$ cat src/rtl/clk_div_ctrl.sv
`default_nettype none
// +------------------------------------------------------------------+
// | clk_div_ctrl: glitch-free run/stop controller for an integer     |
// | clock divider with period-aligned ratio updates.                 |
// | Revision: 1.0                                                    |
// +------------------------------------------------------------------+
module clk_div_ctrl #(
   parameter int CNT_W   = 8,
   parameter int DIV_DEF = 3
) (
   input  logic             iclk,
   input  logic             rstn,
   input  logic             en,
   input  logic [CNT_W-1:0] cfg_div,
   input  logic             cfg_valid,
   output logic             cfg_ready,
   output logic             cfg_err,
   output logic             oclk,
   output logic             oclk_ce,
   output logic             busy,
   output logic [CNT_W-1:0] cur_div
);

   localparam logic [1:0] S_IDLE = 2'd0;
   localparam logic [1:0] S_RUN  = 2'd1;
   localparam logic [1:0] S_STOP = 2'd2;

   localparam logic [CNT_W-1:0] C_DIV_DEF = CNT_W'(DIV_DEF);

   logic [1:0]       state_q, state_d;
   logic [CNT_W-1:0] cnt_q, cnt_d;
   logic             oclk_q, oclk_d;
   logic             ce_q, ce_d;
   logic             err_q, err_d;
   logic [CNT_W-1:0] cur_div_q, cur_div_d;
   logic [CNT_W-1:0] pend_q, pend_d;
   logic             pend_v_q, pend_v_d;

   logic             w_active;
   logic             w_bnd;
   logic             w_accept;
   logic             w_legal;
   logic [CNT_W:0]   w_half;

   always_comb begin
      w_active = (state_q != S_IDLE);
      w_bnd    = w_active && (cnt_q == (cur_div_q - CNT_W'(1)));
      w_accept = cfg_valid && !pend_v_q;
      w_legal  = (cfg_div >= CNT_W'(2));

      state_d = state_q;
      cnt_d   = cnt_q;
      case (state_q)
         S_IDLE: begin
            cnt_d = '0;
            if (en) state_d = S_RUN;
         end
         S_RUN: begin
            cnt_d = w_bnd ? '0 : cnt_q + CNT_W'(1);
            if (!en) state_d = w_bnd ? S_IDLE : S_STOP;
         end
         S_STOP: begin
            cnt_d = w_bnd ? '0 : cnt_q + CNT_W'(1);
            if (en)         state_d = S_RUN;
            else if (w_bnd) state_d = S_IDLE;
         end
         default: begin
            state_d = S_IDLE;
            cnt_d   = '0;
         end
      endcase
      if (state_d == S_IDLE) cnt_d = '0;

      // Ratio changes only land at a period boundary (or while idle).
      cur_div_d = cur_div_q;
      pend_d    = pend_q;
      pend_v_d  = pend_v_q;
      err_d     = w_accept && !w_legal;
      if (!w_active) begin
         if (w_accept && w_legal) cur_div_d = cfg_div;
      end else if (w_bnd) begin
         if (w_accept && w_legal) begin
            cur_div_d = cfg_div;
         end else if (pend_v_q) begin
            cur_div_d = pend_q;
            pend_v_d  = 1'b0;
         end
      end else if (w_accept && w_legal) begin
         pend_d   = cfg_div;
         pend_v_d = 1'b1;
      end

      // Outputs are registered in step with cnt, using the ratio of the period cnt_d belongs to.
      w_half = ({1'b0, cur_div_d} + (CNT_W+1)'(1)) >> 1;
      oclk_d = (state_d != S_IDLE) && ({1'b0, cnt_d} < w_half);
      ce_d   = (state_d != S_IDLE) && (cnt_d == '0);
   end

   always_ff @(posedge iclk) begin
      if (!rstn) begin
         state_q   <= S_IDLE;
         cnt_q     <= '0;
         oclk_q    <= 1'b0;
         ce_q      <= 1'b0;
         err_q     <= 1'b0;
         cur_div_q <= C_DIV_DEF;
         pend_q    <= '0;
         pend_v_q  <= 1'b0;
      end else begin
         state_q   <= state_d;
         cnt_q     <= cnt_d;
         oclk_q    <= oclk_d;
         ce_q      <= ce_d;
         err_q     <= err_d;
         cur_div_q <= cur_div_d;
         pend_q    <= pend_d;
         pend_v_q  <= pend_v_d;
      end
   end

   assign cfg_ready = ~pend_v_q;
   assign cfg_err   = err_q;
   assign oclk      = oclk_q;
   assign oclk_ce   = ce_q;
   assign busy      = (state_q != S_IDLE);
   assign cur_div   = cur_div_q;

endmodule
`default_nettype wire

$ cat config.mk
export PLATFORM = ihp-sg13g2
export DESIGN_NAME = clk_div_ctrl
export DESIGN_NICKNAME = d
export VERILOG_FILES = /design/src/rtl/clk_div_ctrl.sv
export SDC_FILE = /design/constraint.sdc
export NUM_CORES = 1
export LEC_CHECK = 0
export BUFFER_PORTS_ARGS = -buffer_cell sg13g2_buf_2
export CORE_ASPECT_RATIO = 0.8
export CORE_MARGIN = 24
export CORE_UTILIZATION = 58
export CTS_CLUSTER_SIZE = 6
export DETAILED_ROUTE_END_ITERATION = 16
export PLACE_DENSITY = 0.85
export SYNTH_ARGS = -nofsm -noshare
export SYNTH_HDL_FRONTEND = slang
export SYNTH_SLANG_ARGS = --single-unit
export TNS_END_PERCENT = 50
$ cat constraint.sdc
create_clock -name iclk -period 5.1 [get_ports iclk]
set_input_delay 0.51 -clock iclk [delete_from_list [all_inputs] [get_ports iclk]]
set_output_delay 0.51 -clock iclk [all_outputs]
set_load 0.005 [all_outputs]
* Word-level counts from Yosys, hierarchy flattened *
Cells that the tools add are included.

word-level totals
  input port bits = 12
  register bits after elaboration = 30
  logic and storage cells = 53

operators by class
  bitwise gates (word level) = 2
  reduce and logical (&&, ||, !) cells = 17
  $add $sub $neg = 3
  mux-type cells = 17
  equal/unequal tests = 4
  $lt $le $gt $ge = 2

operators by type and width
  cell                                                                                  count
  8-bit two-way mux                                                                     8
  2-bit two-way mux                                                                     5
  8-bit by 1-bit adder with 9-bit output (second input constant)                        1
  8-bit by 1-bit adder with 8-bit output (second input constant)                        1
  8-bit equality test                                                                   1
  8-bit by 2-bit greater-or-equal comparator with 1-bit output (second input constant)  1
  8-bit zero test                                                                       1
  8-bit < comparator                                                                    1
  8-bit by 1-bit subtractor with 8-bit output (second input constant)                   1
  1-bit logical AND                                                                     6
  2-bit one-hot mux with 3 select lines                                                 1
  3-bit AND reduction                                                                   2
  2-bit nonzero test                                                                    3
  2-bit zero test                                                                       2
  1-bit two-way mux                                                                     3
  2-bit by 1-bit equality test with 1-bit output (second input constant)                1
  2-bit equality test (second input constant)                                           1
  1-bit zero test                                                                       2
  2-bit != test (second input constant)                                                 1
  1-bit NOT                                                                             2
  2-bit OR reduction                                                                    1

* Depth between registers and ports, before layout *
Gate-level depths: netlist (run 1).

  word-level depth = 10
  depth in mapped cells = 14

* Least setup slack after synthesis (run 1) *
No wires, ideal clock.

  path kind = input-to-reg
  start point = input port cfg_div[5]
  end point = register oclk_q (netlist: oclk)
  setup time = 138 ps
  stages = 10
  setup slack = 3020 ps
  arrival = 1942 ps
  data required time = 4962 ps
  cells stage by stage = or4_1 o21ai_1 buf_4 a221oi_1 a221oi_1 and4_1 nand3_1 a22oi_1 a221oi_1 a221oi_1

on the way
  cells in the longest elaborated chain, start to end = 8

RTL lines
  item                                                          line    source
  start: declaration                                            14      input logic [CNT_W-1:0] cfg_div,
  8-bit by 2-bit greater-or-equal comparator with 1-bit output  49      w_legal = (cfg_div >= CNT_W'(2));
  1-bit logical AND                                             80, 82
  8-bit two-way mux                                             82      if (w_accept && w_legal) begin
  8-bit two-way mux                                             81      end else if (w_bnd) begin
  8-bit two-way mux *                                           79      if (!w_active) begin
  8-bit by 1-bit adder with 9-bit output *                      94      w_half = ({1'b0, cur_div_d} + (CNT_W+1)'(1)) >> 1;
  8-bit < comparator *                                          95      oclk_d = (state_d != S_IDLE) && ({1'b0, cnt_d} < w_half);
  1-bit logical AND *                                           95
  end signal: assignment                                        112     oclk_q <= oclk_d;
  end: declaration                                              32      logic oclk_q, oclk_d;

Every way passes the cells marked *; elsewhere a longest branch is shown, timed or not.
A chain may end at the register's enable or synchronous reset.

* Final worst setup path (run 1) *
  start point = register cur_div_q[1] (netlist: cur_div[1])
  end point = register oclk_q (netlist: oclk)

on the way
  cells in the longest elaborated chain, start to end = 10

RTL lines
  item                                                                                            line  source
  start: declaration                                                                              35    logic [CNT_W-1:0] cur_div_q, cur_div_d;
  start signal: assignment                                                                        115   cur_div_q <= cur_div_d;
  parallel branches: the longest is 9 deep, another holds 8-bit by 1-bit adder with 9-bit output  -
  1-bit logical AND *                                                                             95

Every way passes the cells marked *.

==> summary.md, run 1 <==
| Metric | Value |
|---|---|
| Status | `finished, final reports clean` |
| Drt pass-1 iters | `4` |
| Worst-path fanout max | `8` |
| Wl on Metal2 | `4.118 mm` |
| Starting density of the core | `63.27%` |
| Top post-synthesis cells by area | `dfrbpq_1 (37%), a221oi_1 (6.6%), a21oi_1 (5.2%), and2_1 (5.0%), mux2_1 (4.5%)` |
| Ports | `25` |
| Synthesis Warnings | `1` |
| Final WS setup | `2.612 ns` |
| Metal2 Track Usage GR | `16.73%` |
| Max frequency | `401.9 MHz` |
| Layout fillers | `313` |
| Worst relative slew slack | `85.59%` |
| Metal3 Wirelength | `3.491 mm` |
| Post-CTS Setup Bufs | `0` |
| Num rows | `18` |
| Post-CTS sizing | `0` |
| Power Total | `560.7 uW` |
| Die X-Extent | `140.7 um` |
| Metal3 Use GR | `10.85%` |
| Hold Vio Cnt, Final | `0` |
| Synth Instances | `274` |
| Cell variety after synth | `35` |
| Initial DRC count | `234` |
| Root Driver | `buf_4` |
| CP Class | `register to register` |
| Area grow syn2layout | `12.78%` |
| Critical Path AT | `2.56 ns` |
| Worst Hold Class | `register to register` |
| Crit. End Element | `register` |
| Clk Latency, worst-skew pair | `0.22 ns` |
| CTS tree | `built` |
| Via density per instance | `6.187` |
| Crit path time final | `2.488 ns` |
| Leak pwr | `0.1318 uW` |
| Hold_buf cts | `0` |
| Post-synthesis sequential area ratio | `36.85%` |
| GR Overflow Total | `0` |
| CP Data Required Time | `5.17 ns` |
| Synthesized area | `3988 um^2` |
| Final #Nets | `349` |
| Dominant cell type by area after synthesis | `dfrbpq_1` |
| Mean Syn Cell Area | `14.55 um^2` |
| Tapcells | `0` |
| Clk buf depth | `2` |
| Metal4 Resource Use GR | `0.05596%` |
| Max-fanout violation count | `0` |
| Number of synthesized register bits | `30` |
| Primary FF master, synth | `dfrbpq_1` |
| Die area | `17190 um^2` |
| Metal4 wire length | `213 um` |
| Total Routing Usage GR | `6.714%` |
| Placed cell count | `326` |
| Vias in the first global route | `2080` |
| Port bufs | `24` |
| Fraction of layout cells with a size suffix above 1 | `12.46%` |
| Worst Skew | `0.01282 ns` |
| Dpl hpwl | `6.345 mm` |
| Pin count of the biggest net entering global routing | `9` |
| Crit share post-route | `48.79%` |
| Fin. max-slew vios | `0` |
| First-pass GRT wire length | `12.90 mm` |
| Drt wl/cell | `23.47 um` |
| Drt total wl | `7.910 mm` |
| Max VDD drop | `0.9016 mV` |
| Die Span Y | `122.2 um` |
| Maxcap violations | `0` |
| Final hold slack | `0.3194 ns` |
| CP startpoint kind | `register` |
| CTS buffer count | `9` |
| Pwr Density | `124.7 nW/um^2` |
| Routed vias | `2085` |
| Post-route non-filler standard cell count | `337` |
| ANT nets after route | `0` |
| Worst-margin pin slew | `0.3612 ns` |
| Top-area cell type share of the netlist area | `36.85%` |
| DRC viols | `0` |
| Most used routing layer | `Metal2` |
| Setup_tns | `0 ns` |
| Dpl ws | `2.618 ns` |
| # diodes | `0` |
| Core area | `6303 um^2` |
| Reg clk slew, reported paths | `0.05 ns` |
| H-tree lvl count | `3` |
| RSZ-0062 raised after global routing | `no` |
| Final setup fails | `0` |
| Clk sink count | `30` |
| Initial antenna violation count | `0` |
| Routability cong. | `0.4883` |
==> final timing paths <==
path                              endpoint  depth (start not counted)        from  slack (ns)
worst max-delay path                  oclk                         12  cur_div[1]        2.61
worst min register to register  state_q[0]                          1  state_q[1]        0.32
worst max register to register        oclk                         12  cur_div[1]        2.61
worst min-delay path            state_q[0]                          1  state_q[1]        0.32
==> where the power goes <==
group | internal [uW] | switching (uW)
Clock | 65.6 | 59.5
Combinational | 39.5 | 58.2
Sequential | 331 | 6.95
==> cells by family (layout without fill, tap and decap cells) <==
logic type      count (synthesis)  in the layout  synth area share [%]
simple gates                  116            116                 26.66
xor+xnor                       16             16                 5.824
mux                            12             12                 5.551
other cells                     1             30                0.1820
buf+inv                        30             64                 5.960
flops                          30             30                 36.85
compound gates                 69             69                 18.97
==> layout make-up <==
class | count | area (um^2) | area share [%]
multi-input combinational | 213 | 2273 | 50.54
tie | 30 | 217.7 | 4.841
clock inverter | 2 | 10.89 | 0.2420
sequential | 30 | 1470 | 32.67
inverter | 18 | 97.98 | 2.178
clock buffer | 9 | 130.6 | 2.904
timing repair buffer | 35 | 297.6 | 6.616
==> cell usage after synthesis (5+ instances only) <==
cell,n
nor3_1,7
nand2b_1,9
and2_1,22
buf_1,6
o21ai_1,18
xor2_1,6
mux2_1,10
inv_1,18
nand2_1,22
nor2_1,22
nand3_1,9
a221oi_1,18
a21oi_1,23
buf_4,5
xnor2_1,10
dfrbpq_1,30
==> cell usage in the layout (no fill, tap or decap), types with 9 or more instances in the layout <==
| cell | count |
|---|---|
| dfrbpq_1 | 30 |
| tiehi | 30 |
| buf_2 | 24 |
| a21oi_1 | 23 |
| nor2_1 | 22 |
| nand2_1 | 22 |
| and2_1 | 22 |
| inv_1 | 20 |
| o21ai_1 | 18 |
| a221oi_1 | 18 |
| buf_1 | 11 |
| xnor2_1 | 10 |
| mux2_1 | 10 |
| nand2b_1 | 9 |
| nand3_1 | 9 |
| buf_4 | 9 |
==> per-stage QoR <==
step,utilization (%),cell area [um^2]
2_1_floorplan,-,4199
3_3_place_gp,69.11,4356
3_5_place_dp,69.11,4356
4_1_cts,71.36,4498
5_1_grt,71.36,4498
6_report,71.36,4498
==> routing by layer <==
metal	vias to the layer above	share of wire (%)
Metal4	8	2.7
Metal3	52	44
Metal1	1094	-
Metal5	-	1.1
Metal2	931	52
==> critical path, stage by stage, from the launching register on <==
cell and delay [ns]:
dfrbpq_1 0.19, buf_1 0.15, nor4_2 0.24, xnor2_1 0.14, a221oi_1 0.19, nand3b_1 0.26
buf_1 0.20, a21o_1 0.15, a221oi_1 0.25, nand3_1 0.20, a22oi_1 0.14, a221oi_1 0.06
a221oi_1 0.16
==> state kept, by name, indices dropped and copies added, names as in the netlist <==
signal and flops:
oclk 1, pend_q 8, cnt_q 8, oclk_ce 1
cfg_err 1, cur_div 8, state_q 2, pend_v_q 1
No activity file was read; power rests on OpenSTA's default activity.
==> run 2, diff against run 1 <==
- CORE_UTILIZATION: 58 -> 54
- PLACE_DENSITY: 0.85 -> 0.83
- clock period: 5.1 -> 2.2 ns (I/O delays scaled with it)
==> summary.md, run 2 (synthesis results as in run 1) <==
| Metric | Value |
|---|---|
| DRC viols | `0` |
| Routability cong. | `0.4894` |
| Reg clk slew, reported paths | `0.04 ns` |
| Setup_tns | `0 ns` |
| Worst Hold Class | `input port to register` |
| Total Routing Usage GR | `6.664%` |
| Max frequency | `459.5 MHz` |
| Routed vias | `2188` |
| Critical Path AT | `2.26 ns` |
| GR Overflow Total | `0` |
| Switching share of total power | `22.06%` |
| Die Span Y | `124.9 um` |
| Worst hold path stage count | `2` |
| Crit. End Element | `register` |
| Tapcells | `0` |
| Num rows | `19` |
| Metal3 Wirelength | `3.803 mm` |
| Vias in the first global route | `2213` |
| Hold Vio Cnt, Final | `0` |
| Worst relative slew slack | `91.24%` |
| Reg2reg path depth | `12` |
| Drt pass-1 iters | `4` |
| RSZ-0062 raised after global routing | `yes` |
| H-tree lvl count | `3` |
| Metal4 wire length | `414 um` |
| Fin. max-slew vios | `0` |
| Clk Latency, worst-skew pair | `0.22 ns` |
| Post-route non-filler standard cell count | `364` |
| NetSw | `290.2 uW` |
| Starting density of the core | `57.84%` |
| Fraction of layout cells with a size suffix above 1 | `16.21%` |
| Hold_buf cts | `0` |
| Core area | `6895 um^2` |
| Worst Skew | `0.006047 ns` |
| CP Data Required Time | `2.28 ns` |
| First-pass GRT wire length | `13.85 mm` |
| Clk sink count | `30` |
| Layout fillers | `379` |
| Initial DRC count | `236` |
| Die area | `17990 um^2` |
| Drt total wl | `8.580 mm` |
| CTS buffer count | `9` |
| Initial antenna violation count | `0` |
| Worst-path fanout max | `7` |
| Max VDD drop | `3.651 mV` |
| Clk pwr share | `21.6%` |
| Crit share post-route | `98.93%` |
| Maxcap violations | `0` |
| Status | `finished, final reports clean` |
| CP Class | `register to register` |
| Pin count of the biggest net entering global routing | `9` |
| Ports | `25` |
| Clk buf depth | `2` |
| Port bufs | `24` |
| # diodes | `0` |
| Area grow syn2layout | `18.74%` |
| Placed cell count | `342` |
| Seq pwr share | `59.9%` |
| Root Driver | `buf_4` |
| Commonest non-fill, non-tap cells in the layout | `buf_1 (33), tiehi (30), buf_2 (29)` |
| CTS tree | `built` |
| Final #Nets | `376` |
| CP startpoint kind | `register` |
| ANT nets after route | `0` |
| Pwr Density | `277.9 nW/um^2` |
| Drt wl/cell | `23.57 um` |
| Crit path time final | `2.176 ns` |
| Final setup fails | `0` |
| Most common cell after layout, fill and taps aside | `buf_1` |
| Dpl hpwl | `6.767 mm` |
| Die X-Extent | `144.1 um` |
| Wl on Metal2 | `4.362 mm` |
| Max-fanout violation count | `0` |
| Worst-margin pin slew | `0.2196 ns` |
| Leak pwr | `0.1476 uW` |
| Via density per instance | `6.011` |
| Logic pwr share | `18.5%` |
| Internal power | `1026 uW` |
[run 2: cell types whose count changed in the layout (fill, tap and decap cells not counted), sizes merged]
cell | before | now
buf | 44 | 71
[run 2: path summary, 6_finish.rpt]
path	from	to	slack, ns
max	cur_div[1]	oclk	0.02
min reg2reg	cnt_q[0]	cnt_q[0]	0.31
max reg2reg	cur_div[1]	oclk	0.02
min	en	state_q[1]	0.13
[run 2: worst max-delay path, stage by stage (launching register included)]
cell      delay, ns
dfrbpq_2       0.22
nor4_2         0.22
a22oi_1        0.16
a221oi_1       0.16
nand3b_1       0.25
buf_2          0.17
a221oi_1       0.18
nand3_1        0.11
a221oi_1       0.18
a21oi_1        0.08
a21oi_1        0.10
o21ai_1        0.07
a221oi_1       0.14
[run 2: repair_timing]
action / CTS / global route
pin swaps: 4 / 13
gates resized for setup: 1 / 12
setup endpoints to repair: 1 / 1
cloned: 0 / 0
setup buffers: 2 / 9
[run 2: cell type report]
| cell class | count | area [um^2] | share of cell area [%] |
|---|---|---|---|
| Clock buffer | 9 | 130.6 | 2.759 |
| Multi-Input combinational cell | 213 | 2290 | 48.35 |
| Timing Repair Buffer | 62 | 502.6 | 10.61 |
| Sequential cell | 30 | 1486 | 31.38 |
| Inverter | 18 | 97.98 | 2.069 |
| Clock inverter | 2 | 10.89 | 0.2299 |
| Tie cell | 30 | 217.7 | 4.598 |
[run 2: through the flow]
stage               hold WS (ns)  setup WS, ns  instance area [um^2]  power [uW]  utilization, %
floorplan                 0.2759        0.2135                  4199       949.3               -
global placement          0.3102        0.1214                  4476        1018           64.92
detailed placement        0.3247      -0.04193                  4476        1023           64.92
CTS                       0.1201       0.01133                  4634        1309           67.21
global route              0.1094      -0.05817                  4736        1377           68.68
finish                    0.1262       0.02360                  4736        1316           68.68
[run 2: power groups by stage]
stage,logic [uW],clock network (uW),registers [uW]
after floorplan,161,0,788
after global placement,228,0,791
after detailed placement,231,0,793
after CTS,233,291,785
after global routing,268,318,790
final,243,285,788
[run 2: routing by layer]
layer	global-route usage [%]	part of all wire, %
Metal2	16.48	51
Metal3	10.84	44
Metal4	0.02535	4.8
Metal5	0	0
==> run 3, diff against run 2 <==
- BUFFER_PORTS_ARGS: -buffer_cell sg13g2_buf_2 -> -buffer_cell sg13g2_buf_4
- CTS_BUF_LIST: not set -> sg13g2_buf_16
- SETUP_SLACK_MARGIN: not set -> 0.1
==> summary.md, run 3 (synthesis results as in run 1) <==
| Metric | Value |
|---|---|
| Metal3 Wirelength | `3.767 mm` |
| DRC viols | `0` |
| Initial antenna violation count | `0` |
| Root Driver | `buf_16` |
| Vias in the first global route | `2293` |
| Top Family by Delay on Critical Path | `simple AND/OR/NAND/NOR gates` |
| Area grow syn2layout | `30.94%` |
| Crit path time final | `2.177 ns` |
| CTS tree | `built` |
| NetSw | `365.1 uW` |
| Drt wl/cell | `23.83 um` |
| Hold Vio Cnt, Final | `0` |
| Metal4 wire length | `513 um` |
| Internal power | `1488 uW` |
| Status | `finished, final reports clean` |
| Final WS setup | `0.02319 ns` |
| Final setup fails | `0` |
| Die Span Y | `124.9 um` |
| Hold_buf cts | `0` |
| Leak pwr | `0.1398 uW` |
| Slowest stage delay, CP | `0.24 ns` |
| Power Total | `1854 uW` |
| Starting density of the core | `57.84%` |
| Initial DRC count | `201` |
| CP Class | `register to register` |
| Routed vias | `2271` |
| Critical Path AT | `2.19 ns` |
| Routability cong. | `0.4814` |
| Final #Nets | `382` |
| Seq pwr share | `42.5%` |
| Design Area, Final | `5222 um^2` |
| Maxcap violations | `0` |
| Reg clk slew, reported paths | `0.02 ns` |
| Die X-Extent | `144.1 um` |
| Reg2reg path depth | `14` |
| Logic pwr share | `14.4%` |
| Most common cell after layout, fill and taps aside | `buf_1` |
| Dpl ws | `-0.008669 ns` |
| FF/Latch Area | `1479 um^2` |
| Max frequency | `459.4 MHz` |
| H-tree lvl count | `3` |
| Worst Hold Class | `input port to register` |
| Fin. max-slew vios | `0` |
| Commonest non-fill, non-tap cells in the layout | `buf_1 (37), tiehi (30), dfrbpq_1 (25)` |
| Core area | `6895 um^2` |
| Clk pwr share | `43.1%` |
| Wl on Metal2 | `4.534 mm` |
| Switching share of total power | `19.70%` |
| CP Buf/Inv Count | `3` |
| Fraction of layout cells with a size suffix above 1 | `15.68%` |
| Total Routing Usage GR | `6.883%` |
| RSZ-0062 raised after global routing | `yes` |
| Pin count of the biggest net entering global routing | `9` |
| Pwr Density | `355.0 nW/um^2` |
| Max-fanout violation count | `0` |
| Max VDD drop | `5.066 mV` |
| Worst Skew | `0.002994 ns` |
| Port bufs | `24` |
| First-pass GRT wire length | `14.52 mm` |
| Worst hold path stage count | `2` |
| Drt total wl | `8.816 mm` |
| # diodes | `0` |
| Tapcells | `0` |
| Crit. End Element | `register` |
| Clk buf depth | `2` |
| Via density per instance | `6.138` |
| Dpl hpwl | `6.728 mm` |
| CP Data Required Time | `2.22 ns` |
| Die area | `17990 um^2` |
| Ports | `25` |
| CP cell instances | `nor4_2, buf_1, nor2_1, a221oi_1, nand3b_1, buf_8, mux2_2, buf_1, and3_1, nor3_1, a21oi_1, a21oi_1, o21ai_1, a221oi_1` |
| DP Area | `4634 um^2` |
| Drt pass-1 iters | `4` |
| ANT nets after route | `0` |
| CP startpoint kind | `register` |
| CTS buffer count | `9` |
| Num rows | `19` |
| Crit share post-route | `98.95%` |
| Worst-margin pin slew | `0.3251 ns` |
| GR Overflow Total | `0` |
| Multi-input gate area | `2299 um^2` |
| Worst path depth | `14` |
| Clk sink count | `30` |
| Worst relative slew slack | `87.03%` |
| Worst-path fanout max | `5` |
| Layout fillers | `317` |
| Slowest CP cell | `a221oi_1` |
| Clk Latency, worst-skew pair | `0.16 ns` |
run 3: cell types whose count changed in the layout (fill, tap and decap cells not counted), sizes merged:
| cell | delta |
|---|---|
| buf | +6 |
run 3: routing by layer:
layer,vias up,part of all wire (%),track usage [%]
Metal1,1161,-,-
Metal5,-,0,0
Metal2,1003,51,17.65
Metal3,107,43,10.57
Metal4,0,5.8,0.2282
run 3: area by class of cell:
cell class                      count  area share (%)
Clock buffer                        9           7.818
Sequential cell                    30           28.32
Timing Repair Buffer               68           13.59
Tie cell                           30           4.170
Inverter                           18           1.876
Clock inverter                      2          0.2085
Multi-Input combinational cell    213           44.02
run 3: stage by stage:
step / instances / TNS [ns] / util (%) / hold slack (ns)
6_report: 370 / 0 / 75.74 / 0.1983
5_1_grt: 370 / -0.09781 / 75.74 / 0.1940
4_1_cts: 366 / 0 / 75.18 / 0.1885
3_5_place_dp: 344 / -0.008669 / 67.21 / 0.3126
3_3_place_gp: 344 / 0 / 67.21 / 0.3065
2_1_floorplan: 303 / 0 / - / 0.2759
run 3: final timing paths:
path / from / endpoint / slack [ns]
hold / removal: en / state_q[1] / 0.20
setup reg to reg: cur_div[1] / oclk / 0.02
setup / recovery: cur_div[1] / oclk / 0.02
hold reg to reg: state_q[1] / state_q[0] / 0.33
run 3: power groups by stage:
| stage | combinational, uW | clock, uW | sequential [uW] |
|---|---|---|---|
| final | 267 | 799 | 788 |
| after CTS | 258 | 809 | 787 |
| after global placement | 241 | 0 | 789 |
| after floorplan | 161 | 0 | 788 |
| after global routing | 296 | 833 | 790 |
| after detailed placement | 247 | 0 | 790 |
run 3: what timing repair did:
action                     CTS  global route
pin swaps                   10             9
setup endpoints to repair    1             9
gates cloned                 0             0
setup buffers               11             4
resized for setup           12             2
